--- src/rtl/cla_seq_add_ctrl_if.sv ---
// Requester-side bus for the sequential nibble adder.
// Optional signed-overflow flag is present only when CLA_SEQ_ADD_OVF_EN is defined.
interface cla_seq_add_ctrl_if #(
    parameter int unsigned WIDTH = 16
);
    logic             start;
    logic             sub;
    logic [WIDTH-1:0] op_a;
    logic [WIDTH-1:0] op_b;
    logic             cin;
    logic             busy;
    logic             done;
    logic [WIDTH-1:0] sum;
    logic             cout;
`ifdef CLA_SEQ_ADD_OVF_EN
    logic             ovf;

    modport master (
        output start, sub, op_a, op_b, cin,
        input  busy, done, sum, cout, ovf
    );

    modport slave (
        input  start, sub, op_a, op_b, cin,
        output busy, done, sum, cout, ovf
    );
`else
    modport master (
        output start, sub, op_a, op_b, cin,
        input  busy, done, sum, cout
    );

    modport slave (
        input  start, sub, op_a, op_b, cin,
        output busy, done, sum, cout
    );
`endif
endinterface

--- src/rtl/cla_seq_add_ctrl.sv ---
// Sequential WIDTH-bit add/subtract built from one shared 4-bit carry-lookahead
// slice, one nibble per clock (LSB first) with a registered inter-nibble carry.
// Optional feature macro: CLA_SEQ_ADD_OVF_EN (adds signed-overflow output ovf).
module cla_seq_add_ctrl #(
    parameter int unsigned WIDTH = 16
) (
    input  logic               clk,
    input  logic               rst,
    cla_seq_add_ctrl_if.slave  bus
);

    localparam int unsigned NSLICE = WIDTH / 4;
    localparam int unsigned IDX_W  = (NSLICE > 1) ? $clog2(NSLICE) : 1;
    localparam int unsigned SH_W   = IDX_W + 2;

    localparam logic [IDX_W-1:0] LAST_IDX = IDX_W'(NSLICE - 1);
    localparam logic [WIDTH-1:0] NIB_MASK = WIDTH'(4'hF);

    // Reject widths that cannot be split into whole nibbles
    if ((WIDTH < 4) || ((WIDTH % 4) != 0)) begin : g_width_check
        $error("cla_seq_add_ctrl: WIDTH must be a multiple of 4 and at least 4");
    end

    typedef enum logic [1:0] {
        S_IDLE = 2'd0,
        S_RUN  = 2'd1,
        S_DONE = 2'd2
    } state_t;

    state_t           state_q;
    state_t           state_nxt;

    logic [WIDTH-1:0] a_q,     a_nxt;
    logic [WIDTH-1:0] b_q,     b_nxt;
    logic             carry_q, carry_nxt;
    logic [IDX_W-1:0] idx_q,   idx_nxt;
    logic [WIDTH-1:0] sum_q,   sum_nxt;
    logic             cout_q,  cout_nxt;
    logic             busy_q,  busy_nxt;
    logic             done_q,  done_nxt;
`ifdef CLA_SEQ_ADD_OVF_EN
    logic             ovf_q,   ovf_nxt;
`endif

    logic [SH_W-1:0]  nib_sh;
    logic [3:0]       sl_a;
    logic [3:0]       sl_b;
    logic [3:0]       sl_g;
    logic [3:0]       sl_p;
    logic [4:0]       sl_c;
    logic [3:0]       sl_s;

    // Shared 4-bit carry-lookahead slice fed by the nibble selected by idx_q
    always_comb begin
        nib_sh  = {idx_q, 2'b00};
        sl_a    = 4'(a_q >> nib_sh);
        sl_b    = 4'(b_q >> nib_sh);
        sl_g    = sl_a & sl_b;
        sl_p    = sl_a ^ sl_b;
        sl_c[0] = carry_q;
        sl_c[1] = sl_g[0] | (sl_p[0] & carry_q);
        sl_c[2] = sl_g[1] | (sl_p[1] & sl_g[0]) | (sl_p[1] & sl_p[0] & carry_q);
        sl_c[3] = sl_g[2] | (sl_p[2] & sl_g[1]) | (sl_p[2] & sl_p[1] & sl_g[0])
                | (sl_p[2] & sl_p[1] & sl_p[0] & carry_q);
        sl_c[4] = sl_g[3] | (sl_p[3] & sl_g[2]) | (sl_p[3] & sl_p[2] & sl_g[1])
                | (sl_p[3] & sl_p[2] & sl_p[1] & sl_g[0])
                | (sl_p[3] & sl_p[2] & sl_p[1] & sl_p[0] & carry_q);
        sl_s    = sl_p ^ sl_c[3:0];
    end

    // FSM state register
    always_ff @(posedge clk) begin
        if (rst) begin
            state_q <= S_IDLE;
        end else begin
            state_q <= state_nxt;
        end
    end

    // FSM next-state: accept only in IDLE, leave RUN after the top nibble
    always_comb begin
        state_nxt = state_q;
        case (state_q)
            S_IDLE:  if (bus.start) state_nxt = S_RUN;
            S_RUN:   if (idx_q == LAST_IDX) state_nxt = S_DONE;
            S_DONE:  state_nxt = S_IDLE;
            default: state_nxt = S_IDLE;
        endcase
    end

    // FSM outputs and datapath next values; results hold outside accept/RUN
    always_comb begin
        a_nxt     = a_q;
        b_nxt     = b_q;
        carry_nxt = carry_q;
        idx_nxt   = idx_q;
        sum_nxt   = sum_q;
        cout_nxt  = cout_q;
`ifdef CLA_SEQ_ADD_OVF_EN
        ovf_nxt   = ovf_q;
`endif
        busy_nxt  = (state_nxt != S_IDLE);
        done_nxt  = (state_nxt == S_DONE);
        case (state_q)
            S_IDLE: begin
                if (bus.start) begin
                    a_nxt     = bus.op_a;
                    b_nxt     = bus.sub ? ~bus.op_b : bus.op_b;
                    carry_nxt = bus.sub | bus.cin;
                    idx_nxt   = '0;
                    sum_nxt   = '0;
                    cout_nxt  = 1'b0;
`ifdef CLA_SEQ_ADD_OVF_EN
                    ovf_nxt   = 1'b0;
`endif
                end
            end
            S_RUN: begin
                sum_nxt   = (sum_q & ~(NIB_MASK << nib_sh)) | (WIDTH'(sl_s) << nib_sh);
                carry_nxt = sl_c[4];
                idx_nxt   = idx_q + IDX_W'(1);
                if (idx_q == LAST_IDX) begin
                    idx_nxt  = '0;
                    cout_nxt = sl_c[4];
`ifdef CLA_SEQ_ADD_OVF_EN
                    // carry into MSB xor carry out of MSB
                    ovf_nxt  = sl_c[3] ^ sl_c[4];
`endif
                end
            end
            default: ;
        endcase
    end

    // Datapath and output registers
    always_ff @(posedge clk) begin
        if (rst) begin
            a_q     <= '0;
            b_q     <= '0;
            carry_q <= 1'b0;
            idx_q   <= '0;
            sum_q   <= '0;
            cout_q  <= 1'b0;
            busy_q  <= 1'b0;
            done_q  <= 1'b0;
`ifdef CLA_SEQ_ADD_OVF_EN
            ovf_q   <= 1'b0;
`endif
        end else begin
            a_q     <= a_nxt;
            b_q     <= b_nxt;
            carry_q <= carry_nxt;
            idx_q   <= idx_nxt;
            sum_q   <= sum_nxt;
            cout_q  <= cout_nxt;
            busy_q  <= busy_nxt;
            done_q  <= done_nxt;
`ifdef CLA_SEQ_ADD_OVF_EN
            ovf_q   <= ovf_nxt;
`endif
        end
    end

    assign bus.busy = busy_q;
    assign bus.done = done_q;
    assign bus.sum  = sum_q;
    assign bus.cout = cout_q;
`ifdef CLA_SEQ_ADD_OVF_EN
    assign bus.ovf  = ovf_q;
`endif

endmodule

--- src/flat_wrapper.sv ---
// flat-port wrapper written by rule: the top's interface ports become plain ports
module cla_seq_add_ctrl_flat 
#(
    parameter int unsigned WIDTH = 16
)
  (clk, rst, bus_start, bus_sub, bus_op_a, bus_op_b, bus_cin, bus_busy, bus_done, bus_sum, bus_cout);
  cla_seq_add_ctrl_if #(.WIDTH(WIDTH)) bus_i ();
  input  logic clk;
  input  logic rst;
  input wire logic [$bits(bus_i.start)-1:0] bus_start;
  input wire logic [$bits(bus_i.sub)-1:0] bus_sub;
  input wire logic [$bits(bus_i.op_a)-1:0] bus_op_a;
  input wire logic [$bits(bus_i.op_b)-1:0] bus_op_b;
  input wire logic [$bits(bus_i.cin)-1:0] bus_cin;
  output wire logic [$bits(bus_i.busy)-1:0] bus_busy;
  output wire logic [$bits(bus_i.done)-1:0] bus_done;
  output wire logic [$bits(bus_i.sum)-1:0] bus_sum;
  output wire logic [$bits(bus_i.cout)-1:0] bus_cout;
  assign bus_i.start = bus_start;
  assign bus_i.sub = bus_sub;
  assign bus_i.op_a = bus_op_a;
  assign bus_i.op_b = bus_op_b;
  assign bus_i.cin = bus_cin;
  assign bus_busy = bus_i.busy;
  assign bus_done = bus_i.done;
  assign bus_sum = bus_i.sum;
  assign bus_cout = bus_i.cout;
  cla_seq_add_ctrl #(.WIDTH(WIDTH)) u_core (.clk(clk), .rst(rst), .bus(bus_i));
endmodule
--- config.mk ---
export PLATFORM = ihp-sg13g2
export DESIGN_NAME = cla_seq_add_ctrl_flat
export DESIGN_NICKNAME = d
export VERILOG_FILES = /design/src/rtl/cla_seq_add_ctrl_if.sv /design/src/rtl/cla_seq_add_ctrl.sv /design/src/flat_wrapper.sv
export SDC_FILE = /design/constraint.sdc
export NUM_CORES = 1
export LEC_CHECK = 0
export BUFFER_PORTS_ARGS = -buffer_cell sg13g2_buf_4
export CAP_MARGIN = 20
export CORE_AREA = 18 18 96 175
export DETAILED_ROUTE_END_ITERATION = 8
export DIE_AREA = 0 0 114 193
export GPL_ROUTABILITY_DRIVEN = 0
export GPL_TIMING_DRIVEN = 0
export HOLD_SLACK_MARGIN = 0.05
export PLACE_DENSITY_LB_ADDON = 0.05
export SYNTH_ARGS = -nofsm -noshare
export SYNTH_HDL_FRONTEND = slang
export SYNTH_SLANG_ARGS = --single-unit
--- constraint.sdc ---
create_clock -name clk -period 1.6 [get_ports clk]
set_input_delay 0 -clock clk [delete_from_list [all_inputs] [get_ports clk]]
set_output_delay 0 -clock clk [all_outputs]
set_load 0.02 [all_outputs]
==> results_dict.tcl, run 1 <==
set metrics [dict create \
    cp_cell_sequence "buf_16 > buf_8 > mux4_1 > o21ai_1 > a221oi_1 > or2_2 > a221oi_1" \
    maxSlewHeadroom_pct 87.8 \
    metal2_length_microns 6830 \
    htree_num_levels 3 \
    finalHoldViolCount 0 \
    syn_area_sq_um 5230 \
    synth_cell_types 25 \
    ir_worst_vdd_v 0.00521 \
    io_buffers 53 \
    dieWidth_microns 114 \
    grt_usage_pct 7.47 \
    period_needed_ns 1.50 \
    power_density_nw_per_um2 437 \
    dr.pass1.iters 4 \
    cpPeakStageDelay_ns 0.30 \
    grt_pass1_wl_microns 17400 \
    tns_ns 0 \
    ctsRootBufferMaster "buf_8" \
    vias 2561 \
    layout-drive-gt1-share_pct 16.4 \
    utilization_pct 59.2 \
    wl_per_cell_microns 24.0 \
    setup.worst_path.class "reg -> reg" \
    first_global_vias 2586 \
    finalPower_mw 3.12 \
    dr_wl_metal3_microns 3950 \
    yosysMostFrequentCell "dfrbpq_1" \
    finalClockSkew_ns 0.00273 \
    yosys-top-cells-count "dfrbpq_1 (55), nor2_1 (48), nand2_1 (45), a21oi_1 (28), nor3_1 (20)" \
    cts.clk_slew.worst_paths_ns 0.03 \
    coreArea_sq_um 12100 \
    start_kind "register" \
    grt_start_max_net_pins 9 \
    status "completed" \
    power.leakage_nw 348 \
    cp.required_ns 1.63 \
    end_kind "register" \
    nNetsFinal 501 \
    start_util_pct 43.4 \
    crit_path_top_delay_cell "mux4_1" \
    synth_area_leaders "dfrbpq_1 (52%), nor2_1 (6.7%), nand2_1 (6.2%), mux4_1 (5.8%), a21oi_1 (4.9%)" \
    layout_setup_ws_ns 0.103 \
    grt-ovfl-total 0 \
    top_layer_used "Metal4" \
    arrival_ns 1.53 \
    cts_buffers 9 \
    worstPathMaxFanout 8 \
    metal4_length_microns 353 \
    yosys_warnings 1 \
    cp.buffers_inverters 2 \
    dieHeight_microns 193 \
    grt_setup_unrepaired "no" \
    antenna_cells 0 \
    maxCapViolCount 0 \
    fillers 663 \
    syn2layout_area_growth_pct 36.3 \
    cpLargestDelayFamily "compound AO/OA/AOI/OAI gates" \
    antenna_found_initial 0 \
    drt_first_iter_violations 137 \
    timing.fmax_ghz 0.668 \
    row_count 41 \
    avgSynthCellArea_sq_um 17.0 \
    drv_fanout 0 \
    tightest_slew_ns 0.307 \
    detail-route-antenna-nets 0 \
    synth-seq-cells 55 \
    maxSlewViolCount 0 \
    seq_area_frac_synth_pct 51.5 \
    n_tap_cell 0 \
    setup_violations 0 \
    dp_slack_ns -0.294 \
    ys.flop_type "dfrbpq_1" \
    die_area_sq_um 22000 \
    drc 0 \
    clock_latency_ns 0.18 \
    yosysTopAreaCellShare_pct 51.5 \
    synth_top_area_cell "dfrbpq_1" \
    hp-class "in -> reg" \
    dpl.hpwl_microns 9020 \
    crit_top_cell "a221oi_1" \
    clock_path_buffers 2 \
    clock_sinks 55 \
    cts_tree "done" \
    post-route-period-util_pct 93.6 \
    final_area_sq_um 7130 \
    io_pins 56 \
    routed_wirelength_microns 11100 \
    placed_area_sq_um 6500 \
    synthCells 307 \
    drt-vias-per-instance 5.53 \
]
==> cell type report <==
type	instances	area [sq um]	share of cell area (%)
buffer	18	174	2.44
clock buffer	9	212	2.98
clock inverter	1	5.44	0.0763
inverter	8	43.5	0.611
multi-input combinational	225	2330	32.6
sequential	55	2700	37.8
tie	55	399	5.60
timing repair buffer	92	1270	17.9
==> cell usage in the layout (no fill, tap or decap), types with 2 or more instances in the layout <==
cell type / netlist / layout
tiehi: 1 / 55
dfrbpq_1: 55 / 54
buf_4: 0 / 53
nor2_1: 48 / 46
nand2_1: 45 / 45
buf_1: 14 / 27
a21oi_1: 28 / 27
dlygate4sd3_1: 0 / 22
nor3_1: 20 / 20
xor2_1: 17 / 17
o21ai_1: 14 / 14
a221oi_1: 10 / 10
buf_8: 0 / 10
inv_1: 8 / 9
mux4_1: 8 / 8
buf_2: 3 / 6
nand2b_1: 5 / 5
nand3_1: 5 / 5
xnor2_1: 5 / 5
nor2b_1: 5 / 5
a22oi_1: 4 / 4
or2_1: 4 / 3
and2_1: 2 / 2
a21oi_2: 1 / 2
nor2_2: 0 / 2
nand3b_1: 2 / 2
==> worst paths after layout <==
check | from | endpoint | slack [ns] | cells after the start
worst max-delay path | u_core.idx_q[0]$_SDFFE_PP0P_ | u_core.bus.sum[7]$_SDFFE_PP0P_ | 0.10 | 7
worst min-delay path | bus_op_b[7] | u_core.b_q[7]$_SDFFE_PP0P_ | 0.06 | 4
worst max register to register | u_core.idx_q[0]$_SDFFE_PP0P_ | u_core.bus.sum[7]$_SDFFE_PP0P_ | 0.10 | 7
worst min register to register | u_core.bus.sum[14]$_SDFFE_PP0P_ | u_core.bus.sum[14]$_SDFFE_PP0P_ | 0.28 | 2
==> stage by stage <==
step / instances / hold WS [ns]
final: 463 / 0.0576
after global routing: 463 / 0.0554
after CTS: 463 / 0.0502
after detailed placement: 429 / 0.174
after global placement: 414 / 0.171
after floorplan: 361 / 0.106
==> worst min-delay path, stage by stage <==
cell and delay (ns):
buf_4 0.06, xor2_1 0.05, nor2_1 0.05, nor3_1 0.04
==> repair_timing <==
action | in CTS | in global routing
endpoints found under the setup margin | 18 | 15
gates resized for setup | 2 | 7
pin swaps | 2 | 5
setup buffers | 2 | 0
hold endpoints to repair | 22 | 0
hold buffers | 22 | 0
==> flip-flops by register name (all words and copies together) (netlist names) <==
name             count
u_core.bus.busy      1
u_core.a_q          16
u_core.bus.sum      16
u_core.carry_q       1
u_core.bus.cout      1
u_core.state_q       1
u_core.bus.done      1
u_core.b_q          16
u_core.idx_q         2
==> metal layers <==
layer	up-vias	global-route usage, %
Metal5	-	0
Metal4	0	0.191
Metal3	48	9.61
Metal2	1144	21.3
Metal1	1369	-
==> cell families (layout without fill, tap and decap cells) <==
kind of cell	count (synthesis)	count (layout)	synth area share [%]
other cells	1	55	0.139
compound gates	58	58	11.4
mux	9	9	6.17
flops	55	55	51.5
xor+xnor	22	22	6.10
buf+inv	26	128	4.16
simple gates	136	136	20.5
==> power breakdown <==
group	internal [mW]	total (mW)	switching [mW]
logic	0.203	0.409	0.206
clock network	0.416	0.737	0.321
registers	1.94	1.97	0.0257
total	2.56	3.12	0.553
Power figures use the tool's default switching activity.
==> inputs of run 2 (changes only) <==
MAX_ROUTING_LAYER = Metal4   (was unset)
==> results_dict.tcl, run 2 (synthesis results as in run 1) <==
set metrics [dict create \
    dr.pass1.iters 4 \
    placed_cells 429 \
    io_buffers 53 \
    post-route-period-util_pct 93.4 \
    cpLargestDelayFamily "compound AO/OA/AOI/OAI gates" \
    dp_slack_ns -0.294 \
    dpl.hpwl_microns 9020 \
    tightest_slew_ns 0.294 \
    grt-ovfl-total 0 \
    cp.buffers_inverters 2 \
    first_global_vias 2609 \
    power_density_nw_per_um2 437 \
    n_tap_cell 0 \
    clock_latency_ns 0.18 \
    htree_num_levels 3 \
    detail-route-antenna-nets 0 \
    hp-class "in -> reg" \
    setup_violations 0 \
    setup.worst_path.class "reg -> reg" \
    drc 0 \
    end_kind "register" \
    row_count 41 \
    dieWidth_microns 114 \
    finalHoldViolCount 0 \
    vias 2540 \
    status "completed" \
    period_needed_ns 1.50 \
    die_area_sq_um 22000 \
    grt_pass1_wl_microns 17400 \
    arrival_ns 1.52 \
    worstPathMaxFanout 8 \
    start_util_pct 43.4 \
    grt_start_max_net_pins 9 \
    antenna_cells 0 \
    cp_cell_sequence "buf_16 > buf_8 > mux4_1 > o21ai_1 > a221oi_1 > or2_2 > a221oi_1" \
    power.leakage_nw 348 \
    drt-vias-per-instance 5.49 \
    utilization_pct 59.2 \
    io_pins 56 \
    maxCapViolCount 0 \
    crit_path_top_delay_cell "mux4_1" \
    final_cell_mix "tiehi (55), dfrbpq_1 (54), buf_4 (53)" \
    antenna_found_initial 0 \
    ctsRootBufferMaster "buf_8" \
    maxSlewViolCount 0 \
    drt_first_iter_violations 100 \
    final_common_cell "tiehi" \
    wl_per_cell_microns 24.1 \
    maxSlewHeadroom_pct 88.3 \
    cts.clk_slew.worst_paths_ns 0.03 \
    layout-drive-gt1-share_pct 16.4 \
    routed_wirelength_microns 11100 \
    grt_setup_unrepaired "no" \
    drv_fanout 0 \
    ir_worst_vdd_v 0.00522 \
    finalClockSkew_ns 0.00185 \
    clock_path_buffers 2 \
    final_cell_count_no_fill 463 \
    layout_setup_ws_ns 0.105 \
    dieHeight_microns 193 \
    syn2layout_area_growth_pct 36.3 \
    cp.required_ns 1.63 \
    start_kind "register" \
    cpPeakStageDelay_ns 0.30 \
    nNetsFinal 501 \
    timing.fmax_ghz 0.669 \
    cts_buffers 9 \
    finalPower_mw 3.12 \
    cts_tree "done" \
    coreArea_sq_um 12100 \
    grt_usage_pct 10.3 \
    clock_sinks 55 \
    crit_top_cell "a221oi_1" \
]
## run 2: cell counts in the layout (fill, tap and decap cells not counted)
Identical to the previous run, type by type.
## run 2: per-stage QoR
stage                     area [sq um]  hold WS [ns]  setup TNS, ns
after floorplan                   5620         0.106              0
after global placement            6390         0.171              0
after detailed placement          6500         0.174          -3.80
after CTS                         7100        0.0502              0
after global routing              7130        0.0551              0
final                             7130        0.0611              0
## run 2: where the power goes
| part | internal [mW] | switching [mW] |
|---|---|---|
| Clock | 0.416 | 0.322 |
| Sequential | 1.94 | 0.0256 |
| Combinational | 0.203 | 0.206 |
## run 2: tightest hold or removal path: stages
cell and delay [ns]:
buf_4 0.06, xor2_1 0.05, nor2_1 0.06, nor3_1 0.04
## run 2: path summary, 6_finish.rpt
| check | start | endpoint | slack, ns | cells past startpoint |
|---|---|---|---|---|
| max | u_core.idx_q[0]$_SDFFE_PP0P_ | u_core.bus.sum[7]$_SDFFE_PP0P_ | 0.10 | 7 |
| min | bus_op_b[7] | u_core.b_q[7]$_SDFFE_PP0P_ | 0.06 | 4 |
| min reg2reg | u_core.bus.sum[14]$_SDFFE_PP0P_ | u_core.bus.sum[14]$_SDFFE_PP0P_ | 0.28 | 2 |
| max reg2reg | u_core.idx_q[0]$_SDFFE_PP0P_ | u_core.bus.sum[7]$_SDFFE_PP0P_ | 0.10 | 7 |
## run 2: cell type report
cell class,instances,area (sq um)
clock buffer,9,212
inverter,8,43.5
timing repair buffer,92,1270
tie,55,399
multi-input combinational,225,2330
sequential,55,2700
fill,663,4920
clock inverter,1,5.44
buffer,18,174
## run 2: what timing repair did
action,CTS,global route
pin swaps,2,5
setup endpoints to repair,18,15
setup buffers,2,0
hold endpoints to repair,22,0
hold buffers,22,0
gates resized for setup,2,7
## run 2: routing by layer
| layer | track usage (%) | wire, microns | vias to the layer above |
|---|---|---|---|
| Metal1 | - | - | 1363 |
| Metal3 | 9.49 | 3890 | 48 |
| Metal2 | 21.4 | 6850 | 1129 |
| Metal4 | 0.191 | 401 | 0 |
| Metal5 | - | 0 | - |
==> inputs of run 3 (changes only) <==
PLACE_DENSITY_LB_ADDON = 0.08   (was 0.05)
clock period = 1.3 ns   (was 1.6 ns; I/O delays follow)
==> results_dict.tcl, run 3 (synthesis results as in run 1) <==
set metrics [dict create \
    utilization_pct 60.9 \
    p_switching_mw 0.685 \
    io_pins 56 \
    drv_fanout 0 \
    critPathLaunch "u_core.idx_q[0]$_SDFFE_PP0P_" \
    timing.fmax_ghz 0.746 \
    min_from "bus_op_b[5]" \
    coreArea_sq_um 12100 \
    nNetsFinal 519 \
    antenna_cells 0 \
    cts.clk_slew.worst_paths_ns 0.03 \
    setup_violations 11 \
    dpl.hpwl_microns 9000 \
    maxCapViolCount 0 \
    die_area_sq_um 22000 \
    tightest_slew_ns 0.249 \
    hp-class "in -> reg" \
    grt-ovfl-total 0 \
    arrival_ns 1.37 \
    clock_sinks 55 \
    routed_wirelength_microns 11500 \
    period_needed_ns 1.34 \
    ir_worst_vdd_v 0.00410 \
    worstPathMaxFanout 7 \
    clock_path_buffers 2 \
    dieHeight_microns 193 \
    grt_start_max_net_pins 9 \
    clock_latency_ns 0.18 \
    clkPwrFrac_pct 23.2 \
    power.leakage_nw 333 \
    vias 2582 \
    syn2layout_area_growth_pct 40.2 \
    row_count 41 \
    drc 0 \
    setup.worst_path.class "reg -> reg" \
    finalHoldViolCount 0 \
    combPwrFrac_pct 14.2 \
    cts_tree "done" \
    swShare_pct 17.6 \
    grt_pass1_wl_microns 17800 \
    ctsRootBufferMaster "buf_8" \
    detail-route-antenna-nets 0 \
    p_int_mw 3.19 \
    dieWidth_microns 114 \
    finalClockSkew_ns 0.00237 \
    htree_num_levels 3 \
    placed_area_sq_um 6500 \
    final_area_sq_um 7340 \
    layout-drive-gt1-share_pct 20.2 \
    final_cell_mix "buf_4 (56), tiehi (55), dfrbpq_1 (52)" \
    final_common_cell "buf_4" \
    io_buffers 53 \
    cp.required_ns 1.33 \
    status "finished with violations" \
    finalPower_mw 3.88 \
    violations "setup timing" \
    drt-vias-per-instance 5.37 \
    final_cell_count_no_fill 481 \
    post-route-period-util_pct 103 \
    grt_usage_pct 10.5 \
    dr.pass1.iters 4 \
    start_util_pct 43.4 \
    layout_setup_ws_ns -0.0401 \
    maxSlewViolCount 0 \
    cts_buffers 9 \
    maxSlewHeadroom_pct 90.1 \
    placed_cells 429 \
    seq_power_share_pct 62.6 \
    antenna_found_initial 0 \
    first_global_vias 2610 \
    start_kind "register" \
    grt_setup_unrepaired "yes" \
    end_kind "register" \
    drt_first_iter_violations 116 \
    power_density_nw_per_um2 529 \
    worstReg2RegStart "u_core.idx_q[0]$_SDFFE_PP0P_" \
    n_tap_cell 0 \
    wl_per_cell_microns 23.9 \
]
==> run 3: changes by cell type in the layout (fill, tap and decap cells not counted), sizes merged <==
cell	previous run	this run
buf	97	117
dlygate4sd3	22	20
==> run 3: routing by layer <==
layer   track usage (%)  up-vias  wire, microns
Metal3             9.16       68           3960
Metal5                -        -              0
Metal4                0        0            784
Metal1                -     1399              -
Metal2             22.8     1115           6750
==> run 3: critical path, cell delays in order, from the launching register on <==
cell	delay, ns
dfrbpq_2	0.21
buf_16	0.09
mux4_1	0.26
o21ai_1	0.16
a221oi_1	0.14
or2_2	0.20
a221oi_1	0.15
==> run 3: path summary, 6_finish.rpt <==
| path | depth (start not counted) | slack (ns) | endpoint |
|---|---|---|---|
| min reg2reg | 2 | 0.28 | u_core.bus.sum[2]$_SDFFE_PP0P_ |
| max | 6 | -0.04 | u_core.bus.sum[11]$_SDFFE_PP0P_ |
| min | 4 | 0.06 | u_core.b_q[5]$_SDFFE_PP0P_ |
| max reg2reg | 6 | -0.04 | u_core.bus.sum[11]$_SDFFE_PP0P_ |
==> run 3: power by group through the flow <==
| stage | registers, mW | clock network [mW] | logic [mW] |
|---|---|---|---|
| after floorplan | 2.44 | 0 | 0.275 |
| after global placement | 2.44 | 0 | 0.427 |
| after detailed placement | 2.45 | 0 | 0.450 |
| after CTS | 2.43 | 0.924 | 0.535 |
| after global routing | 2.43 | 0.985 | 0.607 |
| final | 2.43 | 0.901 | 0.552 |
==> run 3: through the flow <==
| step | hold WS, ns | worst slack [ns] | TNS (ns) |
|---|---|---|---|
| final | 0.0577 | -0.0401 | -0.147 |
| after global routing | 0.0550 | -0.124 | -1.39 |
| after CTS | 0.0511 | -0.0574 | -0.263 |
| after detailed placement | 0.171 | -0.602 | -9.80 |
| after global placement | 0.171 | -0.154 | -1.40 |
| after floorplan | 0.106 | 0.0629 | 0 |
==> run 3: what timing repair did <==
action / CTS / global route
hold endpoints to repair: 20 / 0
setup buffers: 17 / 7
pin swaps: 21 / 6
hold buffers: 20 / 0
endpoints found under the setup margin: 37 / 40
resized for setup: 20 / 14
==> run 3: cell type report <==
| type | instances | area, sq um |
|---|---|---|
| buffer | 16 | 136 |
| clock buffer | 9 | 212 |
| clock inverter | 1 | 5.44 |
| fill | 682 | 4720 |
| inverter | 8 | 43.5 |
| multi-input combinational | 225 | 2350 |
| sequential | 55 | 2700 |
| tie | 55 | 399 |
| timing repair buffer | 112 | 1490 |
